### config.mk
export PLATFORM = ihp-sg13g2
export DESIGN_NAME = ram_port_arbiter
export DESIGN_NICKNAME = d
export VERILOG_FILES = /design/src/rtl/ram_port_arbiter_pkg.sv /design/src/rtl/ram_port_arbiter_rr_pick.sv /design/src/rtl/ram_port_arbiter.sv
export SDC_FILE = /design/constraint.sdc
export NUM_CORES = 1
export LEC_CHECK = 0
export BUFFER_PORTS_ARGS = -buffer_cell sg13g2_buf_2
export CAP_MARGIN = 20
export CORE_ASPECT_RATIO = 1.75
export CORE_MARGIN = 18
export CORE_UTILIZATION = 41
export CTS_CLUSTER_DIAMETER = 30
export DETAILED_ROUTE_END_ITERATION = 10
export PLACE_DENSITY = 0.82
export SLEW_MARGIN = 20
export SYNTH_ARGS = -nofsm -noshare
export SYNTH_HDL_FRONTEND = slang
export SYNTH_SLANG_ARGS = --single-unit
export TNS_END_PERCENT = 5
### constraint.sdc
create_clock -name clock -period 1.1 [get_ports clock]
set_input_delay 0.165 -clock clock [delete_from_list [all_inputs] [get_ports clock]]
set_output_delay 0.165 -clock clock [all_outputs]
set_load 0.005 [all_outputs]
### src/rtl/ram_port_arbiter_pkg.sv
// Shared types and defaults for the two-port data-RAM arbiter.
package ram_port_arbiter_pkg;

  localparam int WIDTH_DEF    = 32;
  localparam int MAXBURST_DEF = 8;

  typedef enum logic [1:0] {
    IDLE = 2'd0,
    OWN0 = 2'd1,
    OWN1 = 2'd2
  } arb_state_t;

  // Burst counter width; a single-grant burst still needs one bit.
  function automatic int cnt_width(input int maxburst);
    return (maxburst > 1) ? $clog2(maxburst) : 1;
  endfunction

endpackage

### src/rtl/ram_port_arbiter_rr_pick.sv
// Two-way pick: favours the last owner while holding, otherwise the other port.
module ram_port_arbiter_rr_pick (
  input  logic       req0,
  input  logic       req1,
  input  logic       last,
  input  logic       hold,
  input  logic       force_switch,
  output logic [1:0] gnt
);

  logic fav;

  always_comb begin
    fav = (hold && !force_switch) ? last : !last;
    gnt = 2'b00;
    if (!fav) begin
      if (req0)      gnt = 2'b01;
      else if (req1) gnt = 2'b10;
    end else begin
      if (req1)      gnt = 2'b10;
      else if (req0) gnt = 2'b01;
    end
  end

endmodule

### src/rtl/ram_port_arbiter.sv
// Round-robin arbiter sharing one data-RAM port between core (0) and loader (1).
//   state | meaning
//   IDLE  | no grant last cycle; ties go to the port that was not granted last
//   OWN0  | port 0 granted last cycle, keeps bus until it drops or burst limit hit
//   OWN1  | port 1 granted last cycle, keeps bus until it drops or burst limit hit
module ram_port_arbiter
  import ram_port_arbiter_pkg::*;
#(
  parameter int WIDTH    = WIDTH_DEF,
  parameter int MAXBURST = MAXBURST_DEF
) (
  input  logic             clock,
  input  logic             nreset,
  input  logic             req0,
  input  logic             req1,
  input  logic             we0,
  input  logic             we1,
  input  logic [WIDTH-1:0] addr0,
  input  logic [WIDTH-1:0] addr1,
  input  logic [WIDTH-1:0] wdata0,
  input  logic [WIDTH-1:0] wdata1,
  output logic             gnt0,
  output logic             gnt1,
  output logic             rvalid0,
  output logic             rvalid1,
  output logic [WIDTH-1:0] rdata0,
  output logic [WIDTH-1:0] rdata1,
  output logic [WIDTH-1:0] ram_addr,
  output logic [WIDTH-1:0] ram_wdata,
  output logic             ram_enw,
  input  logic [WIDTH-1:0] ram_rdata
);

  localparam int              CNT_W    = cnt_width(MAXBURST);
  localparam logic [CNT_W-1:0] CNT_LAST = CNT_W'(MAXBURST - 1);

  arb_state_t       state_q, state_d;
  logic             last_q, last_d;
  logic [CNT_W-1:0] cnt_q, cnt_d;
  logic             rvalid0_q, rvalid0_d, rvalid1_q, rvalid1_d;
  logic [WIDTH-1:0] rdata0_q, rdata0_d, rdata1_q, rdata1_d;

  logic       hold, other_req, force_switch;
  logic [1:0] gnt_pick;

  assign hold         = (state_q != IDLE);
  assign other_req    = last_q ? req0 : req1;
  assign force_switch = hold && other_req && (cnt_q == CNT_LAST);

  ram_port_arbiter_rr_pick u_pick (
    .req0         (req0),
    .req1         (req1),
    .last         (last_q),
    .hold         (hold),
    .force_switch (force_switch),
    .gnt          (gnt_pick)
  );

  always_comb begin
    gnt0      = nreset && gnt_pick[0];
    gnt1      = nreset && gnt_pick[1];
    state_d   = IDLE;
    last_d    = last_q;
    cnt_d     = '0;
    ram_addr  = '0;
    ram_wdata = '0;
    ram_enw   = 1'b0;
    if (gnt0) begin
      state_d   = OWN0;
      last_d    = 1'b0;
      ram_addr  = addr0;
      ram_wdata = wdata0;
      ram_enw   = we0;
      if (state_q == OWN0) cnt_d = (cnt_q == CNT_LAST) ? '0 : cnt_q + CNT_W'(1);
    end else if (gnt1) begin
      state_d   = OWN1;
      last_d    = 1'b1;
      ram_addr  = addr1;
      ram_wdata = wdata1;
      ram_enw   = we1;
      if (state_q == OWN1) cnt_d = (cnt_q == CNT_LAST) ? '0 : cnt_q + CNT_W'(1);
    end
    // Read data is captured on the grant edge and held until that port's next read.
    rvalid0_d = gnt0 && !we0;
    rvalid1_d = gnt1 && !we1;
    rdata0_d  = rvalid0_d ? ram_rdata : rdata0_q;
    rdata1_d  = rvalid1_d ? ram_rdata : rdata1_q;
  end

  always_ff @(posedge clock) begin
    if (!nreset) begin
      state_q   <= IDLE;
      last_q    <= 1'b1;
      cnt_q     <= '0;
      rvalid0_q <= 1'b0;
      rvalid1_q <= 1'b0;
      rdata0_q  <= '0;
      rdata1_q  <= '0;
    end else begin
      state_q   <= state_d;
      last_q    <= last_d;
      cnt_q     <= cnt_d;
      rvalid0_q <= rvalid0_d;
      rvalid1_q <= rvalid1_d;
      rdata0_q  <= rdata0_d;
      rdata1_q  <= rdata1_d;
    end
  end

  assign rvalid0 = rvalid0_q;
  assign rvalid1 = rvalid1_q;
  assign rdata0  = rdata0_q;
  assign rdata1  = rdata1_q;

endmodule
==> impl_metrics.py, run 1 <==
metrics = {
    "die": {
        "die_h_um": 220,
        "die-area_um2": 31200,
        "core_um2": 19100,
        "taps": 0,
        "io_pins": 299,
        "start_util_pct": 41.8,
        "rows": 48,
        "dieWidth_um": 141,
    },
    "detailed_routing": {
        "num_vias": 5059,
        "drcViolationCount": 0,
        "vias_per_cell": 5.27,
        "totalWireLength_um": 25700,
        "first_pass_iters": 4,
        "drtIter0Drc": 215,
        "wl_per_cell_um": 26.7,
        "ant_nets": 0,
    },
    "flow_run": {
        "maxCapViolCount": 0,
    },
    "placement": {
        "dp_slack_ps": -203,
        "io_buffers": 298,
        "dpl_cell_area_um2": 12000,
        "dp_hpwl_um": 20700,
        "gp_congestion": 0.647,
        "dp.cells": 923,
    },
    "sta": {
        "period_needed_ps": 1560,
        "fmax_mhz": 643,
        "hold_viol": 0,
        "worst_slack_ps": -456,
        "rsz0062_at_grt": "yes",
        "timing.final.crit_share_pct": 141,
        "drv_fanout": 1,
        "maxSlewViolCount": 0,
        "finalSetupViolations": 132,
        "relSlewSlack_pct": 90.1,
        "final.setup_skew_ps": 5.39,
        "worst_pin_slew_ps": 249,
    },
    "clock_tree": {
        "htree_num_levels": 4,
        "cts.sinks": 72,
        "worst_setup_hold_path_clk_slew_ps": 30,
        "cts_tree": "done",
        "cts_buffer_depth": 2,
        "clk_latency_ps": 290,
        "cts_root_buf": "buf_8",
        "cts_buffers": 17,
        "cts_hold_buf": 0,
    },
    "global_routing": {
        "grt_pass1_wl_um": 37600,
        "grt_max_degree": 17,
        "antenna_found_initial": 0,
        "grt_usage_pct": 11.1,
        "grt_pass1_vias": 5076,
        "grt.overflow.total": 0,
    },
    "final_layout": {
        "drive_gt1_share_pct": 41.6,
        "fill_cells": 876,
        "postLayoutCellArea_um2": 13300,
        "fin_nets": 1120,
        "finalNonFillerCells": 960,
        "n_antenna_cell": 0,
        "final_util_pct": 69.5,
        "area_delta_synth_final_pct": 66.2,
    },
    "worst_setup_path": {
        "critPathCaptureType": "primary output",
        "crit_required_ps": 940,
        "cp_max_fo": 7,
        "start_kind": "flop",
        "critical_path.n_buffers_inverters": 5,
        "crit_arrival_ps": 1390,
        "critPathTopFamily": "buffers and inverters",
        "path_cells": "buf_2 -> or2_1 -> nand4_1 -> buf_4 -> buf_8 -> buf_8 -> nand4_1 -> o21ai_1 -> buf_2",
        "max_stage_delay_ps": 190,
        "critPathSlowestCell": "dfrbpq_2",
        "critPathKind": "flop to primary output",
    },
    "power_and_ir_drop": {
        "combPwrFrac_pct": 14.8,
        "p_int_w": 0.00661,
        "p_total_w": 0.00807,
        "p_leak_nw": 490,
        "p_clk_share_pct": 38.5,
        "switching_share_pct": 18.1,
        "power_density_nw_per_um2": 609,
        "p_switching_w": 0.00146,
        "ir_drop_mv": 9.90,
        "p_seq_share_pct": 46.7,
    },
    "synthesis": {
        "syn-instance-count": 484,
        "yosysMostFrequentCell": "dfrbpq_1",
        "yosysUniqueCellTypes": 26,
        "synth_top_area_share_pct": 44.2,
        "synth_ff_type": "dfrbpq_1",
        "synthTopCellsByArea": "dfrbpq_1 44%, mux2_1 15%, nand4_1 9.4%",
        "ys_seq_area_share_pct": 44.2,
        "avgSynthCellArea_um2": 16.5,
        "netlist_area_um2": 7970,
        "yosys_register_bits": 72,
        "post-synth-top-area-cell": "dfrbpq_1",
        "yosysWarningCount": 1,
        "synth.cells.most_frequent": "72 x dfrbpq_1, 70 x inv_1, 69 x nand4_1",
    },
    "status": {
        "violations": "max-fanout violations, negative setup slack",
        "outcome": "finished, violations left",
    },
    "min_path": {
        "hp-class": "input pin to flop",
    },
}
-- final timing paths --
kind	to	cells past startpoint	startpoint	slack, ps
min reg2reg	rdata1[18]	2	rdata1[18]	380
min	rdata1[11]	2	ram_rdata[11]	70
max	ram_addr[6]	9	state_q[0]	-460
max reg2reg	rdata0[8]	11	state_q[0]	-360
-- kinds of logic (layout without fill, tap and decap cells) --
kind of cell | after synthesis | count (layout) | synth area share (%)
xor+xnor | 2 | 2 | 0.364
compound gates | 74 | 74 | 8.42
simple gates | 153 | 153 | 19.2
buf+inv | 118 | 523 | 13.2
mux | 64 | 64 | 14.6
flops | 72 | 72 | 44.2
other cells | 1 | 72 | 0.0910
-- registers in the layout (all words and copies together) (netlist names) --
signal,flops
rvalid0,1
cnt_q,3
last_q,1
rvalid1,1
rdata0,32
state_q,2
rdata1,32
-- cells in the final DEF, fill, tap and decap left out, types with 14 or more instances in the layout --
cell and n:
buf_4 14, and2_1 65, tiehi 72, dfrbpq_1 66
buf_16 23, buf_2 311, buf_1 62, buf_8 35
mux2_1 64, o21ai_1 67, inv_1 77, nand4_1 69
-- through the flow --
stage,hold WS (ps),setup TNS (ps)
4_1_cts,51.4,-39640
3_3_place_gp,363,-15560
2_1_floorplan,294,0
6_report,69.7,-37770
3_5_place_dp,365,-19700
5_1_grt,48.0,-50960
-- worst reg2reg max path: cells and delay by family (launching register included) --
family / cells / stage delay, ps
buffers and inverters: 7 / 620
and+or+nand+nor: 3 / 390
DFF: 1 / 190
muxes: 1 / 140
-- power groups by stage --
stage               clock, W  sequential, W  combinational, W
finish               0.00311        0.00377           0.00119
global route         0.00326        0.00378           0.00128
CTS                  0.00314        0.00377           0.00113
detailed placement         0        0.00379           0.00108
global placement           0        0.00378           0.00105
floorplan                  0        0.00378          0.000452
-- area by class of cell --
class	instances	area [um2]	share of cell area, %
Clock buffer	17	749	5.66
Clock inverter	8	43.5	0.329
Inverter	70	386	2.92
Multi-Input combinational cell	293	3420	25.8
Sequential cell	72	3540	26.7
Tie cell	72	523	3.94
Timing Repair Buffer	428	4590	34.7
-- layer usage --
metal	vias to the layer above	part of all wire [%]	wire length [um]	track usage, %
Metal5	-	0	0	0
Metal2	2284	51	13000	27.5
Metal1	2593	-	-	-
Metal3	182	45	11700	17.5
Metal4	0	3.8	979	0.324
-- repair_timing --
| action | in CTS | in global routing |
|---|---|---|
| pin swaps | 43 | 21 |
| setup buffers | 10 | 2 |
| endpoints found under the setup margin | 135 | 135 |
| gates resized for setup | 21 | 29 |
(Power assumes the default switching activity.)
==> run 2, diff against run 1 <==
--- a/config.mk
+++ b/config.mk
@@ -5,12 +5,14 @@
 export SDC_FILE = /design/constraint.sdc
 export NUM_CORES = 1
 export LEC_CHECK = 0
+export ABC_AREA = 1
 export BUFFER_PORTS_ARGS = -buffer_cell sg13g2_buf_2
 export CAP_MARGIN = 20
 export CORE_ASPECT_RATIO = 1.75
 export CORE_MARGIN = 18
-export CORE_UTILIZATION = 41
+export CORE_UTILIZATION = 40
 export CTS_CLUSTER_DIAMETER = 30
+export CTS_CLUSTER_SIZE = 5
 export DETAILED_ROUTE_END_ITERATION = 10
 export PLACE_DENSITY = 0.82
 export SLEW_MARGIN = 20
==> run 2 against run 1 <==
Net effect: the run still ends with max-fanout violations, negative setup slack unresolved; power shrank 1.1%; via count decreased by 4.3%; critical path depth up 1; sequential power about the same; global-route usage down 0.059 points; die area shrank 5.5%; first-iteration DRC count grew 52%; sequential share of layout area increased by 2.4 points.
==> impl_metrics.py, run 2 <==
metrics = {
    "power_and_ir_drop": {
        "p_total_w": 0.00798,
        "p_leak_nw": 435,
        "ir_drop_mv": 9.57,
        "power_density_nw_per_um2": 659,
    },
    "detailed_routing": {
        "drcViolationCount": 0,
        "num_vias": 4843,
        "wl_per_cell_um": 24.6,
        "ant_nets": 0,
        "drtIter0Drc": 326,
        "totalWireLength_um": 24400,
        "vias_per_cell": 4.88,
        "first_pass_iters": 4,
    },
    "worst_setup_path": {
        "r2r_setup_slack_ps": -340,
        "start_kind": "flop",
        "ff2ff_path_depth": 12,
        "crit_required_ps": 940,
        "critPathCaptureType": "primary output",
        "critPathSlowestCell": "dfrbpq_1",
        "crit_arrival_ps": 1410,
        "critPathTopFamily": "buffers and inverters",
        "reg2reg_to": "rdata1[18]",
        "critical_path.n_buffers_inverters": 4,
        "path_cells": "nand3_1 -> buf_1 -> nand2_2 -> nand2_2 -> a21oi_2 -> buf_8 -> buf_2 -> nand2_1 -> o21ai_1 -> buf_2",
        "cp_max_fo": 8,
        "critPathKind": "flop to primary output",
        "worstReg2RegStart": "cnt_q[1]",
        "max_stage_delay_ps": 190,
    },
    "synthesis": {
        "avgSynthCellArea_um2": 13.5,
        "yosysMostFrequentCell": "nand2_1",
        "synth_top_area_share_pct": 48.7,
        "post-synth-top-area-cell": "dfrbpq_1",
        "syn-instance-count": 536,
        "ys_seq_area_share_pct": 48.7,
        "netlist_area_um2": 7240,
        "yosys_register_bits": 72,
        "yosysWarningCount": 1,
        "yosysUniqueCellTypes": 18,
        "synth.cells.most_frequent": "138 x nand2_1, 129 x o21ai_1, 107 x inv_1",
        "synthTopCellsByArea": "dfrbpq_1 49%, o21ai_1 16%, nand2_1 14%",
        "synth_ff_type": "dfrbpq_1",
    },
    "clock_tree": {
        "cts_buffers": 17,
        "cts.sinks": 72,
        "clk_latency_ps": 290,
        "cts_tree": "done",
        "cts_buffer_depth": 2,
        "cts_hold_buf": 0,
        "cts_root_buf": "buf_8",
        "htree_num_levels": 4,
        "worst_setup_hold_path_clk_slew_ps": 30,
    },
    "final_layout": {
        "finalNonFillerCells": 993,
        "drive_gt1_share_pct": 39.0,
        "mostFrequentLayoutCells": "315 x buf_2, 129 x o21ai_1, 128 x nand2_1",
        "postLayoutCellArea_um2": 12100,
        "n_antenna_cell": 0,
        "area_delta_synth_final_pct": 67.4,
        "fin_nets": 1153,
        "final_common_cell": "buf_2",
    },
    "status": {
        "violations": "max-fanout violations, negative setup slack",
        "outcome": "finished, violations left",
    },
    "global_routing": {
        "grt_usage_pct": 11.0,
        "antenna_found_initial": 0,
        "grt_pass1_wl_um": 34900,
        "grt_pass1_vias": 4715,
        "grt.overflow.total": 0,
        "grt_max_degree": 17,
    },
    "die": {
        "dieWidth_um": 138,
        "core_um2": 17600,
        "io_pins": 299,
        "die_h_um": 214,
        "taps": 0,
        "start_util_pct": 41.1,
        "rows": 46,
        "die-area_um2": 29500,
    },
    "sta": {
        "worst_slack_ps": -478,
        "timing.final.crit_share_pct": 143,
        "fin_hold_ws_ps": 45.3,
        "relSlewSlack_pct": 92.5,
        "period_needed_ps": 1580,
        "finalSetupViolations": 137,
        "rsz0062_at_grt": "yes",
        "fmax_mhz": 634,
        "final.setup_skew_ps": 6.44,
        "worst_pin_slew_ps": 188,
        "maxSlewViolCount": 0,
        "hold_viol": 0,
        "drv_fanout": 1,
    },
    "min_path": {
        "hp-class": "input pin to flop",
        "hold_path_end": "rdata0[2]",
        "hold_depth": 3,
        "holdCritStartpoint": "ram_rdata[2]",
    },
    "placement": {
        "dp.cells": 955,
        "dpl_cell_area_um2": 11000,
        "gp_congestion": 0.662,
        "io_buffers": 298,
        "dp_slack_ps": -280,
        "dp_hpwl_um": 21100,
    },
    "flow_run": {
        "maxCapViolCount": 0,
    },
}
run 2: cell type report:
class / count / area (um2)
fill: 920 / 5500
multi-input combinational: 319 / 2710
tie: 72 / 523
timing repair buffer: 398 / 3980
clock buffer: 17 / 749
sequential: 72 / 3530
clock inverter: 8 / 43.5
inverter: 107 / 584
run 2: per-layer routing:
metal   wire length [um]  global-route usage [%]  vias to the layer above
Metal5                92                   0.156                        -
Metal4              1340                    1.27                        4
Metal3              9360                    14.9                      140
Metal1                 -                       -                     2556
Metal2             13600                    29.9                     2143
run 2: worst max path at each step:
stage | startpoint | to | slack [ps] | depth (start not counted)
after floorplan | cnt_q[0] | ram_addr[0] | 4 | 9
after global placement | cnt_q[2] | rdata0[7] | -210 | 11
after detailed placement | cnt_q[1] | rdata0[11] | -280 | 11
after CTS | cnt_q[0] | ram_addr[5] | -500 | 10
after global routing | cnt_q[1] | ram_addr[28] | -630 | 10
final | cnt_q[1] | ram_addr[30] | -480 | 10
run 2: stage by stage:
stage          setup TNS, ps  utilization (%)
3_3_place_gp          -21600             62.5
6_report              -49360             68.8
2_1_floorplan              0                -
5_1_grt               -66250             68.8
4_1_cts               -46390             67.8
3_5_place_dp          -27200             62.5
run 2: cell families after synthesis:
kind of cell,after synthesis,share of synthesized area (%)
compound gates,134,16.9
simple gates,184,19.7
other cells,1,0.100
buf+inv,144,14.4
xor+xnor,1,0.201
flops,72,48.7
run 2: worst reg2reg max path: stages (launching register included):
cell and delay [ps]:
dfrbpq_1 190, nand3_1 120, buf_1 100, a21oi_2 80
buf_1 100, a21oi_2 120, buf_8 110, buf_1 80
nand2_2 50, buf_4 110, buf_4 110, nand3_1 80
o21ai_1 60
run 2: power breakdown:
part	switching, W	internal, W
registers	0.0000473	0.00373
logic	0.000530	0.000596
clock network	0.000879	0.00219
total	0.00146	0.00652
run 2: what timing repair did:
action | 4_1_cts | 5_1_grt
endpoints found under the setup margin | 137 | 137
cloned | 0 | 0
resized for setup | 13 | 21
pin swaps | 3 | 5
setup buffers | 7 | 6
==> run 3, diff against run 2 <==
--- a/config.mk
+++ b/config.mk
@@ -15,6 +15,7 @@
 export CTS_CLUSTER_SIZE = 5
 export DETAILED_ROUTE_END_ITERATION = 10
 export PLACE_DENSITY = 0.82
+export RECOVER_POWER = 50
 export SLEW_MARGIN = 20
 export SYNTH_ARGS = -nofsm -noshare
 export SYNTH_HDL_FRONTEND = slang
==> run 3 against run 2 <==
Net effect: routed wire length hardly changed; utilization is 0.34 points lower; maximum frequency is 0.10% lower; the run still ends with max-fanout violations, negative setup slack unresolved; largest cell class unchanged; register-to-register slack hardly changed; non-clock buffer count stayed put; combinational power hardly changed; highest routed layer unchanged; worst setup slack worse by 1.6 ps; first-iteration DRC count is 15% lower; hold slack better by 0.53 ps; via count is 0.74% higher; final cell count stayed put; clock power hardly changed.
==> impl_metrics.py, run 3 (synthesis gave the netlist of run 2 again) <==
metrics = {
    "power_and_ir_drop": {
        "p_clk_share_pct": 38.6,
        "p_seq_share_pct": 47.5,
        "p_int_w": 0.00651,
        "power_density_nw_per_um2": 661,
        "combPwrFrac_pct": 14.0,
        "ir_drop_mv": 9.35,
        "p_leak_nw": 434,
        "p_total_w": 0.00797,
        "p_switching_w": 0.00146,
        "switching_share_pct": 18.3,
    },
    "sta": {
        "rsz0062_at_grt": "yes",
        "finalSetupViolations": 137,
        "final.setup_skew_ps": 6.41,
        "timing.final.crit_share_pct": 144,
        "relSlewSlack_pct": 92.4,
        "maxSlewViolCount": 0,
        "worst_pin_slew_ps": 191,
        "period_needed_ps": 1580,
        "fmax_mhz": 633,
        "drv_fanout": 1,
        "fin_hold_ws_ps": 45.8,
        "worst_slack_ps": -480,
        "hold_viol": 0,
    },
    "final_layout": {
        "drive_gt1_share_pct": 35.6,
        "area_delta_synth_final_pct": 66.5,
        "mostFrequentLayoutCells": "282 x buf_2, 129 x o21ai_1, 128 x nand2_1",
        "postLayoutCellArea_um2": 12100,
        "fin_nets": 1153,
        "seqCellArea_um2": 3530,
        "n_antenna_cell": 0,
        "multiInputGateArea_um2": 2710,
        "fill_cells": 933,
        "final_common_cell": "buf_2",
    },
    "detailed_routing": {
        "wl_per_cell_um": 24.6,
        "totalWireLength_um": 24400,
        "vias_per_cell": 4.91,
        "first_pass_iters": 4,
        "num_vias": 4879,
        "drcViolationCount": 0,
        "drtIter0Drc": 277,
        "ant_nets": 0,
    },
    "die": {
        "die_h_um": 214,
        "die-area_um2": 29500,
        "dieWidth_um": 138,
        "start_util_pct": 41.1,
        "core_um2": 17600,
        "rows": 46,
        "io_pins": 299,
        "taps": 0,
    },
    "global_routing": {
        "grt_pass1_wl_um": 34900,
        "metal3_usage_pct": 14.9,
        "grt_max_degree": 17,
        "grt.overflow.total": 0,
        "grt_usage_pct": 11.0,
        "use_metal4_pct": 1.27,
        "grt_busiest_layer": "Metal2",
        "antenna_found_initial": 0,
        "gr-usage-metal2_pct": 29.9,
        "grt_pass1_vias": 4715,
    },
    "clock_tree": {
        "cts_tree": "done",
        "cts_buffer_depth": 2,
        "worst_setup_hold_path_clk_slew_ps": 30,
        "cts.sinks": 72,
        "cts_hold_buf": 0,
        "clk_latency_ps": 290,
        "htree_num_levels": 4,
        "cts_buffers": 17,
        "cts_root_buf": "buf_8",
    },
    "placement": {
        "dp_slack_ps": -280,
        "dp_hpwl_um": 21100,
        "dpl_cell_area_um2": 11000,
        "gp_congestion": 0.662,
        "io_buffers": 298,
    },
    "worst_setup_path": {
        "reg2reg_to": "rdata1[18]",
        "ff2ff_path_depth": 12,
        "cp_max_fo": 8,
        "critPathKind": "flop to primary output",
        "crit_required_ps": 940,
        "start_kind": "flop",
        "critPathCaptureType": "primary output",
        "r2r_setup_slack_ps": -340,
        "crit_arrival_ps": 1420,
        "worstReg2RegStart": "cnt_q[1]",
    },
    "min_path": {
        "hold_depth": 3,
        "hp-class": "input pin to flop",
        "holdCritStartpoint": "ram_rdata[5]",
        "hold_path_end": "rdata0[5]",
    },
    "status": {
        "outcome": "finished, violations left",
        "violations": "max-fanout violations, negative setup slack",
    },
    "flow_run": {
        "maxCapViolCount": 0,
    },
}
[run 3: cell count changes in the layout (fill, tap and decap cells not counted)]
| cell | previous run | this run |
|---|---|---|
| buf_1 | 46 | 79 |
| buf_2 | 315 | 282 |
[run 3: worst max path at each step]
stage               slack, ps      from  depth (start not counted)           end
floorplan                   4  cnt_q[0]                          9   ram_addr[0]
global placement         -210  cnt_q[2]                         11     rdata0[7]
CTS                      -500  cnt_q[0]                         10   ram_addr[5]
detailed placement       -280  cnt_q[1]                         11    rdata0[11]
finish                   -480  cnt_q[1]                         10  ram_addr[30]
global route             -630  cnt_q[1]                         10  ram_addr[28]
[run 3: metal layers]
layer | share of wire, % | wire length, um
Metal5 | 0.45 | 111
Metal4 | 5.5 | 1340
Metal2 | 56 | 13600
Metal3 | 38 | 9370
[run 3: power by group through the flow]
stage                     registers, W  logic (W)  clock network (W)
after floorplan                0.00381   0.000383                  0
after global placement         0.00381    0.00102                  0
after detailed placement       0.00381    0.00104                  0
after CTS                      0.00378    0.00108            0.00313
after global routing           0.00379    0.00122            0.00322
final                          0.00378    0.00111            0.00307
[run 3: timing repair]
item                       CTS  global route
setup buffers                7             6
pin swaps                    3             5
hold endpoints to repair     0             0
setup endpoints to repair  137           137
gates resized for setup     13            21
[run 3: area by class of cell]
cell class                      count  area share [%]
Timing Repair Buffer              398            32.5
Tie cell                           72            4.34
Clock inverter                      8           0.361
Inverter                          107            4.85
Clock buffer                       17            6.22
Multi-Input combinational cell    319            22.5
Sequential cell                    72            29.3
[run 3: critical path: stages, from the launching register on]
cell and delay [ps]:
dfrbpq_1 180, nand3_1 120, buf_1 110, nand2_2 40, nand2_2 80, a21oi_2 160, buf_8 140, buf_2 100
nand2_1 50, o21ai_1 50, buf_2 100
[run 3: stage by stage]
step                      cells  util [%]  setup TNS (ps)
final                       993      68.4          -49400
after global routing        993      68.4          -66250
after CTS                   987      67.8          -46390
after detailed placement    955      62.5          -27200
after global placement      955      62.5          -21600
after floorplan             607         -               0
